--- src/rtl/byte_mem_adapter.sv ---
// Bridges a 16-bit CPU memory port onto an 8-bit physical memory, one byte per
// pmem handshake. A byte that never sees pmem_ack is abandoned after TIMEOUT
// cycles. Its read data then becomes 8'hFF and the sticky err flag sets.
module byte_mem_adapter #(
  parameter int unsigned TIMEOUT = 64
) (
  input  logic        clk,
  input  logic        rst_n,
  input  logic        mem_read,
  input  logic        mem_write,
  input  logic [1:0]  mem_byte_enable,
  input  logic [15:0] mem_address,
  input  logic [15:0] mem_wdata,
  output logic        mem_resp,
  output logic [15:0] mem_rdata,
  output logic        pmem_req,
  output logic        pmem_we,
  output logic [15:0] pmem_address,
  output logic [7:0]  pmem_wdata,
  input  logic [7:0]  pmem_rdata,
  input  logic        pmem_ack,
  output logic        err
);
  localparam int unsigned ADDR_W   = 16;
  localparam int unsigned WORD_W   = 16;
  localparam int unsigned BYTE_W   = 8;
  localparam int unsigned CNT_W    = (TIMEOUT > 1) ? $clog2(TIMEOUT) : 1;
  localparam logic [CNT_W-1:0] CNT_LAST = CNT_W'(TIMEOUT - 1);

  typedef enum logic [1:0] {IDLE, LO_REQ, HI_REQ, RESP} state_t;

  state_t              state, state_nxt;
  logic [CNT_W-1:0]    wait_cnt, cnt_nxt;
  logic                op_write;
  logic                be_hi_q;
  logic [ADDR_W-1:1]   addr_q;
  logic [WORD_W-1:0]   wdata_q;
  logic [BYTE_W-1:0]   lo_q;

  logic                accept;
  logic                byte_done;
  logic                timed_out;
  logic [BYTE_W-1:0]   byte_val;
  logic                op_nxt;
  logic [ADDR_W-1:1]   addr_base;
  logic [WORD_W-1:0]   wdata_base;
  logic                req_nxt;
  logic                hi_nxt;

  // Byte address bit 0 is ignored: accesses are always word-aligned pairs.
  logic unused_addr_lsb;
  assign unused_addr_lsb = mem_address[0];

  // State and per-byte wait counter registers.
  always_ff @(posedge clk) begin
    if (!rst_n) begin
      state    <= IDLE;
      wait_cnt <= '0;
    end else begin
      state    <= state_nxt;
      wait_cnt <= cnt_nxt;
    end
  end

  // Next-state decode, byte completion (ack or timeout), and next output values.
  always_comb begin
    state_nxt = state;
    cnt_nxt   = '0;
    accept    = 1'b0;
    byte_done = 1'b0;
    timed_out = 1'b0;
    byte_val  = pmem_rdata;
    case (state)
      IDLE: begin
        if (mem_read) begin
          accept    = 1'b1;
          state_nxt = LO_REQ;
        end else if (mem_write) begin
          accept = 1'b1;
          if (mem_byte_enable[0])      state_nxt = LO_REQ;
          else if (mem_byte_enable[1]) state_nxt = HI_REQ;
          else                         state_nxt = RESP;
        end
      end
      LO_REQ, HI_REQ: begin
        if (pmem_ack) begin
          byte_done = 1'b1;
        end else if (wait_cnt == CNT_LAST) begin
          byte_done = 1'b1;
          timed_out = 1'b1;
          byte_val  = 8'hFF;
        end else begin
          cnt_nxt = wait_cnt + CNT_W'(1);
        end
        if (byte_done) begin
          if (state == LO_REQ && (!op_write || be_hi_q)) state_nxt = HI_REQ;
          else                                           state_nxt = RESP;
        end
      end
      RESP:    state_nxt = IDLE;
      default: state_nxt = IDLE;
    endcase
    op_nxt     = accept ? !mem_read : op_write;
    addr_base  = accept ? mem_address[ADDR_W-1:1] : addr_q;
    wdata_base = accept ? mem_wdata : wdata_q;
    req_nxt    = (state_nxt == LO_REQ) || (state_nxt == HI_REQ);
    hi_nxt     = (state_nxt == HI_REQ);
  end

  // Request capture, read-byte assembly, sticky error and registered outputs.
  always_ff @(posedge clk) begin
    if (!rst_n) begin
      op_write     <= 1'b0;
      be_hi_q      <= 1'b0;
      addr_q       <= '0;
      wdata_q      <= '0;
      lo_q         <= '0;
      mem_rdata    <= '0;
      err          <= 1'b0;
      mem_resp     <= 1'b0;
      pmem_req     <= 1'b0;
      pmem_we      <= 1'b0;
      pmem_address <= '0;
      pmem_wdata   <= '0;
    end else begin
      if (accept) begin
        op_write <= !mem_read;
        be_hi_q  <= mem_byte_enable[1];
        addr_q   <= mem_address[ADDR_W-1:1];
        wdata_q  <= mem_wdata;
      end
      if (state == LO_REQ && byte_done) lo_q <= byte_val;
      if (state == HI_REQ && byte_done && !op_write) mem_rdata <= {byte_val, lo_q};
      if (timed_out) err <= 1'b1;
      mem_resp <= (state_nxt == RESP);
      pmem_req <= req_nxt;
      pmem_we  <= req_nxt & op_nxt;
      if (req_nxt) begin
        pmem_address <= {addr_base, hi_nxt};
        pmem_wdata   <= hi_nxt ? wdata_base[WORD_W-1:BYTE_W] : wdata_base[BYTE_W-1:0];
      end
    end
  end

endmodule

--- config.mk ---
export PLATFORM = asap7
export DESIGN_NAME = byte_mem_adapter
export DESIGN_NICKNAME = d
export VERILOG_FILES = /design/src/rtl/byte_mem_adapter.sv
export SDC_FILE = /design/constraint.sdc
export NUM_CORES = 1
export LEC_CHECK = 0
export ABC_AREA = 1
export BUFFER_PORTS_ARGS = -buffer_cell BUFx4_ASAP7_75t_R
export CORE_MARGIN = 1
export CORE_UTILIZATION = 30
export CORNER = BC
export CTS_BUF_LIST = BUFx2_ASAP7_75t_R
export DETAILED_ROUTE_END_ITERATION = 8
export GPL_ROUTABILITY_DRIVEN = 0
export GPL_TIMING_DRIVEN = 1
export PLACE_DENSITY = 0.51
export SYNTH_ARGS = -nofsm -noshare
export SYNTH_HDL_FRONTEND = slang
export SYNTH_SLANG_ARGS = --single-unit
export TNS_END_PERCENT = 30
--- constraint.sdc ---
# times in ps, capacitances in fF
create_clock -name clk -period 270 [get_ports clk]
set_input_delay 13.5 -clock clk [delete_from_list [all_inputs] [get_ports clk]]
set_output_delay 13.5 -clock clk [all_outputs]
set_load 0.5 [all_outputs]
==> results of run 1 <==
-- placed cells by master, fill, tap and decap left out --
| master | count |
|---|---|
| BUFx3 | 11 |
| NOR2x2 | 5 |
| NAND3x1 | 18 |
| AND3x1 | 20 |
| NAND2x2 | 3 |
| OA21x2 | 3 |
| NOR2x1 | 62 |
| BUFx2 | 60 |
| AND4x1 | 1 |
| BUFx6f | 2 |
| INVx3 | 1 |
| INVx1 | 68 |
| XOR2x2 | 1 |
| INVx4 | 2 |
| DFFHQNx1 | 93 |
| BUFx4 | 89 |
| AO21x1 | 54 |
| OR2x2 | 1 |
| NAND2x1 | 32 |
| NOR3x1 | 1 |
| INVx5 | 1 |
| OAI21x1 | 13 |
| OA211x2 | 3 |
| XNOR2x2 | 1 |
| INVx2 | 4 |
| AND2x2 | 37 |
| AOI21x1 | 44 |
-- per-layer routing --
layer | vias to the layer above | wire length (µm)
M7 | - | 0
M6 | 0 | 0
M5 | 0 | 52
M4 | 57 | 76
M3 | 170 | 548
M2 | 2248 | 508
M1 | 1806 | -
-- kinds of logic (layout without fill, tap and decap cells) --
family          count (synthesis)  after routing  share of synthesized area
xor+xnor                        2              2                    0.00515
buf+inv                        96            238                     0.0836
simple gates                  180            180                      0.282
flops                          93             93                      0.436
compound gates                117            117                      0.193
-- final timing paths --
check / from / endpoint / slack [ps] / cells after the start
worst max-delay path: wait_cnt[0] / pmem_wdata[3] / 28 / 9
worst min-delay path: pmem_rdata[5] / lo_q[5] / 5 / 5
worst max register to register: wait_cnt[0] / pmem_wdata[3] / 28 / 9
worst min register to register: lo_q[6] / mem_rdata[6] / 34 / 1
-- stage by stage --
| stage | utilization | std cells | hold WS (ps) | setup slack (ps) |
|---|---|---|---|---|
| floorplan | - | 488 | 19.0 | 40.7 |
| global placement | 0.358 | 669 | 35.1 | 27.3 |
| detailed placement | 0.358 | 669 | 35.5 | 24.0 |
| CTS | 0.381 | 733 | 0.431 | 24.2 |
| global route | 0.382 | 736 | 0.652 | 10.5 |
| finish | 0.382 | 736 | 4.51 | 28.2 |
-- power groups by stage --
stage / Combinational (mW) / Sequential, mW / Clock [mW]
floorplan: 0.361 / 0.681 / 0
global placement: 0.491 / 0.685 / 0
detailed placement: 0.493 / 0.685 / 0
CTS: 0.509 / 0.665 / 0.257
global route: 0.532 / 0.669 / 0.271
finish: 0.504 / 0.664 / 0.248
-- worst register-to-register path, stage delays in order (launching register included) --
cell and delay (ps):
DFFHQNx1 53, NOR2x2 20, NAND2x2 17, OAI21x1 17, AOI21x1 22, NOR2x2 16, NAND2x2 26, AOI21x1 39
NAND2x1 23, NAND2x1 8
-- registers in the layout, indices dropped and copies added, names as in the netlist --
name          count
mem_rdata        16
pmem_address     16
wdata_q          16
addr_q           15
lo_q              8
pmem_wdata        8
wait_cnt          6
state             2
be_hi_q           1
err               1
mem_resp          1
op_write          1
pmem_req          1
pmem_we           1
-- area by class of cell --
class	instances	area (µm²)	area share
timing repair buffer	153	14.1	0.179
sequential	93	27.1	0.346
clock inverter	7	0.525	0.00669
inverter	69	3.03	0.0387
tap	106	3.09	0.0394
clock buffer	9	0.656	0.00836
multi-input combinational	299	30.0	0.382
-- what timing repair did --
action	in CTS	in global routing
setup buffers	0	0
hold endpoints to repair	49	3
hold buffers	48	3
==> flow_metrics.tcl, run 1 <==
set metrics [dict create \
    hold_path_class "in -> reg" \
    clockBufferDepth 2 \
    cp-start-kind "flop" \
    die_y_um 16.4 \
    timing.final.max_slew_violations 0 \
    io_buffers 89 \
    nets 672 \
    place_area_um2 73.5 \
    swShare 0.341 \
    n_antenna_cell 0 \
    cts.clk_slew.worst_paths_ps 35 \
    path_buf_inv 0 \
    grt_max_degree 67 \
    drcViolationCount 0 \
    cts-root-buf "BUFx2" \
    grt_use_total 0.0568 \
    synth_most_common_cell "DFFHQNx1" \
    outcome "finished, final reports clean" \
    cts_buffers 9 \
    power.density_nw_per_um2 18100 \
    async_reset_ff_frac 0 \
    n_fill_cell 1051 \
    ys_seq_area_frac 0.436 \
    slowest_stage "DFFHQNx1" \
    ys_ff_latch 93 \
    cellInternalPower_mw 0.934 \
    pwr-share-clk 0.175 \
    num_rows 53 \
    syn_area_um2 62.2 \
    m2_usage 0.128 \
    crit_chain "NOR2x2 > NAND2x2 > OAI21x1 > AOI21x1 > NOR2x2 > NAND2x2 > AOI21x1 > NAND2x1 > NAND2x1" \
    clock.fmax_mhz 4140 \
    htree_num_levels 3 \
    grtUsagem4 0.0180 \
    irDropWorstVdd_uv 3300 \
    p_seq_frac 0.469 \
    hold_viol_final 0 \
    finalSetupViolCount 0 \
    die_x_um 16.4 \
    end_kind "flop" \
    final_area_um2 78.4 \
    p_comb_frac 0.356 \
    setup_tns_ps 0 \
    avgViaCountPerCell 5.82 \
    period_minus_slack_ps 242 \
    yosysTopAreaCellShare 0.436 \
    grt_pass1_vias 4281 \
    synthTopCellsByCount "93 x DFFHQNx1, 68 x INVx1, 63 x NOR2x1" \
    die_area_um2 269 \
    max_stage_delay_ps 53 \
    cts_tree "done" \
    finalCritPeriodShare 0.896 \
    p_sw_mw 0.483 \
    areaGrowthSynthToFinish_pct 26.1 \
    clock_latency_ps 51 \
    wl_um 1190 \
    critPathTopFamily "simple AND/OR/NAND/NOR gates" \
    synthCells 488 \
    yosys_warnings 1 \
    grt.busiest_layer "M2" \
    max_slew_margin 0.470 \
    power_mw 1.42 \
    rsz0062_at_grt "false" \
    netlist_top_cells_area "DFFHQNx1 44%, NOR2x1 8.9%, AOI21x1 8.2%" \
    worst_slew_pin_slew_ps 170 \
    crit_arrival_ps 291 \
    grt_remaining_overflow 0 \
    grt_pass1_wl_um 1980 \
    initial_core_util 0.303 \
    syn_nets 535 \
    drive_above_1_share 0.356 \
    power.leakage_nw 46.7 \
    gr-usage-m3 0.110 \
    cp_data_required_time_ps 320 \
    postSynthAreaPerCell_um2 0.128 \
    synth_ff_type "DFFHQNx1" \
    numClockSinks 93 \
    path_class "reg -> reg" \
    netlist.top_cell.by_area "DFFHQNx1" \
    ctsResizeCount 0 \
    ios 91 \
    vias 4281 \
    skew_ps 5.18 \
    wl_per_cell_um 1.61 \
    ys_types 23 \
    first_pass_iters 4 \
    crit_fanout 16 \
    core-area_um2 206 \
    drv_cap 0 \
    dpl.hpwl_um 856 \
    drt_iter0_drc 60 \
    ant_nets 0 \
]
Power figures use the tool's default switching activity.
==> run 2, diff against run 1 <==
Settings changed: GPL_TIMING_DRIVEN 1 to 0.
==> flow_metrics.tcl, run 2 (synthesis gave the netlist of run 1 again) <==
set metrics [dict create \
    areaGrowthSynthToFinish_pct 26.9 \
    crit_arrival_ps 292 \
    clockBufferDepth 2 \
    io_buffers 88 \
    ios 91 \
    clock.fmax_mhz 4000 \
    drive_above_1_share 0.365 \
    final_common_cell "DFFHQNx1" \
    htree_num_levels 3 \
    n_fill_cell 1038 \
    grt_max_degree 15 \
    max_stage_delay_ps 52 \
    max_slew_margin 0.755 \
    avgViaCountPerCell 5.85 \
    core-area_um2 206 \
    die_area_um2 269 \
    drv_cap 0 \
    num_rows 53 \
    hold_viol_final 0 \
    irDropWorstVdd_uv 3180 \
    period_minus_slack_ps 250 \
    grt_pass1_vias 4314 \
    finalSetupViolCount 0 \
    die_x_um 16.4 \
    numClockSinks 93 \
    path_class "reg -> reg" \
    grt_remaining_overflow 0 \
    first_pass_iters 3 \
    ant_nets 0 \
    grt_use_total 0.0627 \
    clock_latency_ps 50 \
    worst_slew_pin_slew_ps 78.4 \
    ctsResizeCount 0 \
    end_kind "flop" \
    slowest_stage "DFFHQNx1" \
    dpl.hpwl_um 990 \
    skew_ps 4.46 \
    power.leakage_nw 46.9 \
    top_regs "mem_rdata (16), pmem_address (16), wdata_q (16)" \
    finalCritPeriodShare 0.927 \
    initial_core_util 0.303 \
    whs_ps 4.12 \
    cp_data_required_time_ps 312 \
    cts.clk_slew.worst_paths_ps 32 \
    setup_tns_ps 0 \
    drt_iter0_drc 59 \
    power.density_nw_per_um2 17900 \
    power_mw 1.41 \
    cts-root-buf "BUFx2" \
    mostFrequentLayoutCells "93 x DFFHQNx1, 88 x BUFx4, 80 x BUFx2" \
    nets 683 \
    vias 4371 \
    crit_fanout 10 \
    timing.final.max_slew_violations 0 \
    hold_path_class "in -> reg" \
    n_antenna_cell 0 \
    wl_per_cell_um 1.76 \
    crit_chain "NOR2x2 > NAND2x2 > OAI21x1 > AOI21x1 > BUFx3 > NOR3x1 > NOR2x2 > BUFx3 > NAND3x1 > NAND2x1" \
    rsz0062_at_grt "false" \
    drcViolationCount 0 \
    grt_pass1_wl_um 2110 \
    cts_buffers 9 \
    outcome "finished, final reports clean" \
    cp-start-kind "flop" \
    die_y_um 16.4 \
    wl_um 1320 \
    cts_tree "done" \
]
==> run 2: repair_timing <==
item / CTS / global route
hold endpoints to repair: 52 / 0
hold buffers: 49 / 0
setup buffers: 0 / 0
==> run 2: final cells by class <==
type | instances | area [µm²] | share of cell area
inverters | 69 | 3.03 | 0.0384
well taps | 106 | 3.09 | 0.0391
plain buffers | 27 | 2.17 | 0.0275
multi-input cells | 299 | 29.9 | 0.379
repair buffers | 137 | 12.6 | 0.159
clock buffers | 10 | 0.729 | 0.00923
flip-flops and latches | 93 | 27.1 | 0.343
clock inverters | 6 | 0.379 | 0.00480
==> run 2: worst max-delay path, delay by kind of cell (launching register included) <==
kind / cells / cell delay [ps]
AO/OA/AOI/OAI: 2 / 29
buffers and inverters: 2 / 55
flip-flops: 1 / 52
AND/OR/NAND/NOR: 6 / 99
==> run 2: per-stage QoR <==
stage / utilization / worst slack, ps / instances / instance area (µm²)
after floorplan: - / 40.7 / 488 / 62.2
after global placement: 0.361 / 21.1 / 682 / 74.3
after detailed placement: 0.361 / 18.8 / 682 / 74.3
after CTS: 0.384 / 19.9 / 747 / 79.0
after global routing: 0.384 / 8.35 / 747 / 79.0
final: 0.384 / 19.7 / 747 / 79.0
==> run 2: metal layers <==
layer | global-route usage | wire, µm | part of all wire
M2 | 0.140 | 560 | 0.43
M3 | 0.124 | 613 | 0.47
M4 | 0.0182 | 82 | 0.062
M5 | 0.0236 | 58 | 0.044
M6 | 0 | 0 | 0
M7 | 0 | 0 | 0
==> run 2: final timing paths <==
check                        to   startpoint  cells after the start  slack (ps)
setup / recovery  pmem_wdata[6]  wait_cnt[0]                     10          20
setup reg to reg  pmem_wdata[6]  wait_cnt[0]                     10          20
hold / removal      wait_cnt[4]     pmem_ack                      4           4
hold reg to reg    mem_rdata[6]      lo_q[6]                      1          34
==> run 2: power by group <==
part	switching [mW]	internal, mW	leakage, nW
sequential	0.0352	0.629	15.1
clock	0.181	0.0586	0.663
combinational	0.265	0.244	31.1
total	0.481	0.932	46.9
==> run 3, diff against run 2 <==
Settings changed: CORE_UTILIZATION 30 to 58, PLACE_DENSITY 0.51 to 0.85, SLEW_MARGIN set to 15.
==> flow_metrics.tcl, run 3 (synthesis gave the netlist of run 1 again) <==
set metrics [dict create \
    initial_core_util 0.588 \
    clock.fmax_mhz 4000 \
    cts_buffers 9 \
    period_minus_slack_ps 250 \
    wl_um 1180 \
    die_y_um 12.4 \
    io_buffers 88 \
    skew_ps 4.24 \
    die_x_um 12.4 \
    rsz0062_at_grt "false" \
    clock_latency_ps 51 \
    irDropWorstVdd_uv 7920 \
    avgViaCountPerCell 6.14 \
    cts-root-buf "BUFx2" \
    mostFrequentLayoutCells "93 x DFFHQNx1, 88 x BUFx4, 79 x BUFx2" \
    vias 4404 \
    end_kind "flop" \
    ios 91 \
    outcome "finished, final reports clean" \
    first_pass_iters 6 \
    clockBufferDepth 2 \
    drcViolationCount 0 \
    power.leakage_nw 47.0 \
    drive_above_1_share 0.365 \
    finalCritPeriodShare 0.927 \
    placedCellCount 652 \
    htree_num_levels 3 \
    finalSetupViolCount 0 \
    die_area_um2 153 \
    grt_max_degree 16 \
    setup_tns_ps 0 \
    grt_pass1_vias 4323 \
    crit_fanout 10 \
    power.density_nw_per_um2 18100 \
    areaGrowthSynthToFinish_pct 25.6 \
    numClockSinks 93 \
    core-area_um2 106 \
    hold_path_class "in -> reg" \
    final_common_cell "DFFHQNx1" \
    cp-start-kind "flop" \
    drt_iter0_drc 47 \
    worst_slew_pin_slew_ps 75.5 \
    num_rows 38 \
    max_slew_margin 0.764 \
    cts_setup_buffers 0 \
    cp_data_required_time_ps 310 \
    cts.clk_slew.worst_paths_ps 32 \
    ant_nets 0 \
    n_antenna_cell 0 \
    cts_tree "done" \
    grt_remaining_overflow 0 \
    timing.final.max_slew_violations 0 \
    top_regs "mem_rdata (16), pmem_address (16), wdata_q (16)" \
    ctsResizeCount 0 \
    nets 683 \
    path_class "reg -> reg" \
    wl_per_cell_um 1.65 \
    grt_pass1_wl_um 1950 \
    hold_viol_final 0 \
    finalNonFillerCells 717 \
    drv_cap 0 \
    crit_arrival_ps 290 \
    dpl.hpwl_um 861 \
    grt_use_total 0.0989 \
]
run 3: changes by cell type in the layout (fill, tap and decap cells not counted):
cell	previous run	this run
INVx3	0	1
BUFx2	80	79
INVx2	6	5
INVx4	1	0
INVx5	0	2
run 3: cell type report:
cell class	count	area (µm²)
Clock buffer	9	0.656
Sequential cell	93	27.1
Multi-Input combinational cell	299	29.9
Timing Repair Buffer	137	12.6
Tap cell	76	2.22
Inverter	69	3.03
Fill cell	513	27.7
Clock inverter	7	0.510
Buffer	27	2.17
run 3: timing repair:
| action | in CTS | in global routing |
|---|---|---|
| hold buffers | 49 | 0 |
| setup endpoints to repair | 0 | 0 |
| endpoints found under the hold margin | 51 | 0 |
run 3: final timing paths:
check             slack, ps  cells past startpoint            end   startpoint
setup / recovery         20                     10  pmem_wdata[4]  wait_cnt[0]
hold / removal            3                      4    wait_cnt[1]     pmem_ack
setup reg to reg         20                     10  pmem_wdata[4]  wait_cnt[0]
hold reg to reg          33                      1   mem_rdata[6]      lo_q[6]
run 3: routing by layer:
metal	vias up	routed length [µm]	GRT usage
M1	1828	-	-
M2	2281	433	0.213
M3	225	585	0.202
M4	67	104	0.0328
M5	3	54	0.0353
M6	0	3	0
M7	-	0	0
run 3: through the flow:
step | power (mW) | hold slack (ps) | area (µm²) | util | worst slack [ps]
after floorplan | 1.04 | 19.0 | 62.2 | - | 40.7
final | 1.41 | 3.47 | 78.2 | 0.739 | 19.7
after global placement | 1.17 | 34.9 | 73.4 | 0.694 | 25.7
after global routing | 1.46 | 1.23 | 78.2 | 0.739 | 10.1
after detailed placement | 1.18 | 35.3 | 73.4 | 0.694 | 22.1
after CTS | 1.42 | 2.54 | 78.2 | 0.739 | 20.4
run 3: worst max-delay path: stages, from the launching register on:
cell and delay (ps):
DFFHQNx1 52, NOR2x2 20, NAND2x2 16, OAI21x1 17, AOI21x1 12, BUFx3 25
NOR3x1 22, NOR2x2 19, BUFx3 29, NAND3x1 11, NAND2x1 11
run 3: report_power, final:
group / total, mW / leakage [nW] / switching, mW / internal [mW]
clock: 0.243 / 0.734 / 0.184 / 0.0593
combinational: 0.507 / 31.1 / 0.262 / 0.244
sequential: 0.664 / 15.1 / 0.0348 / 0.629
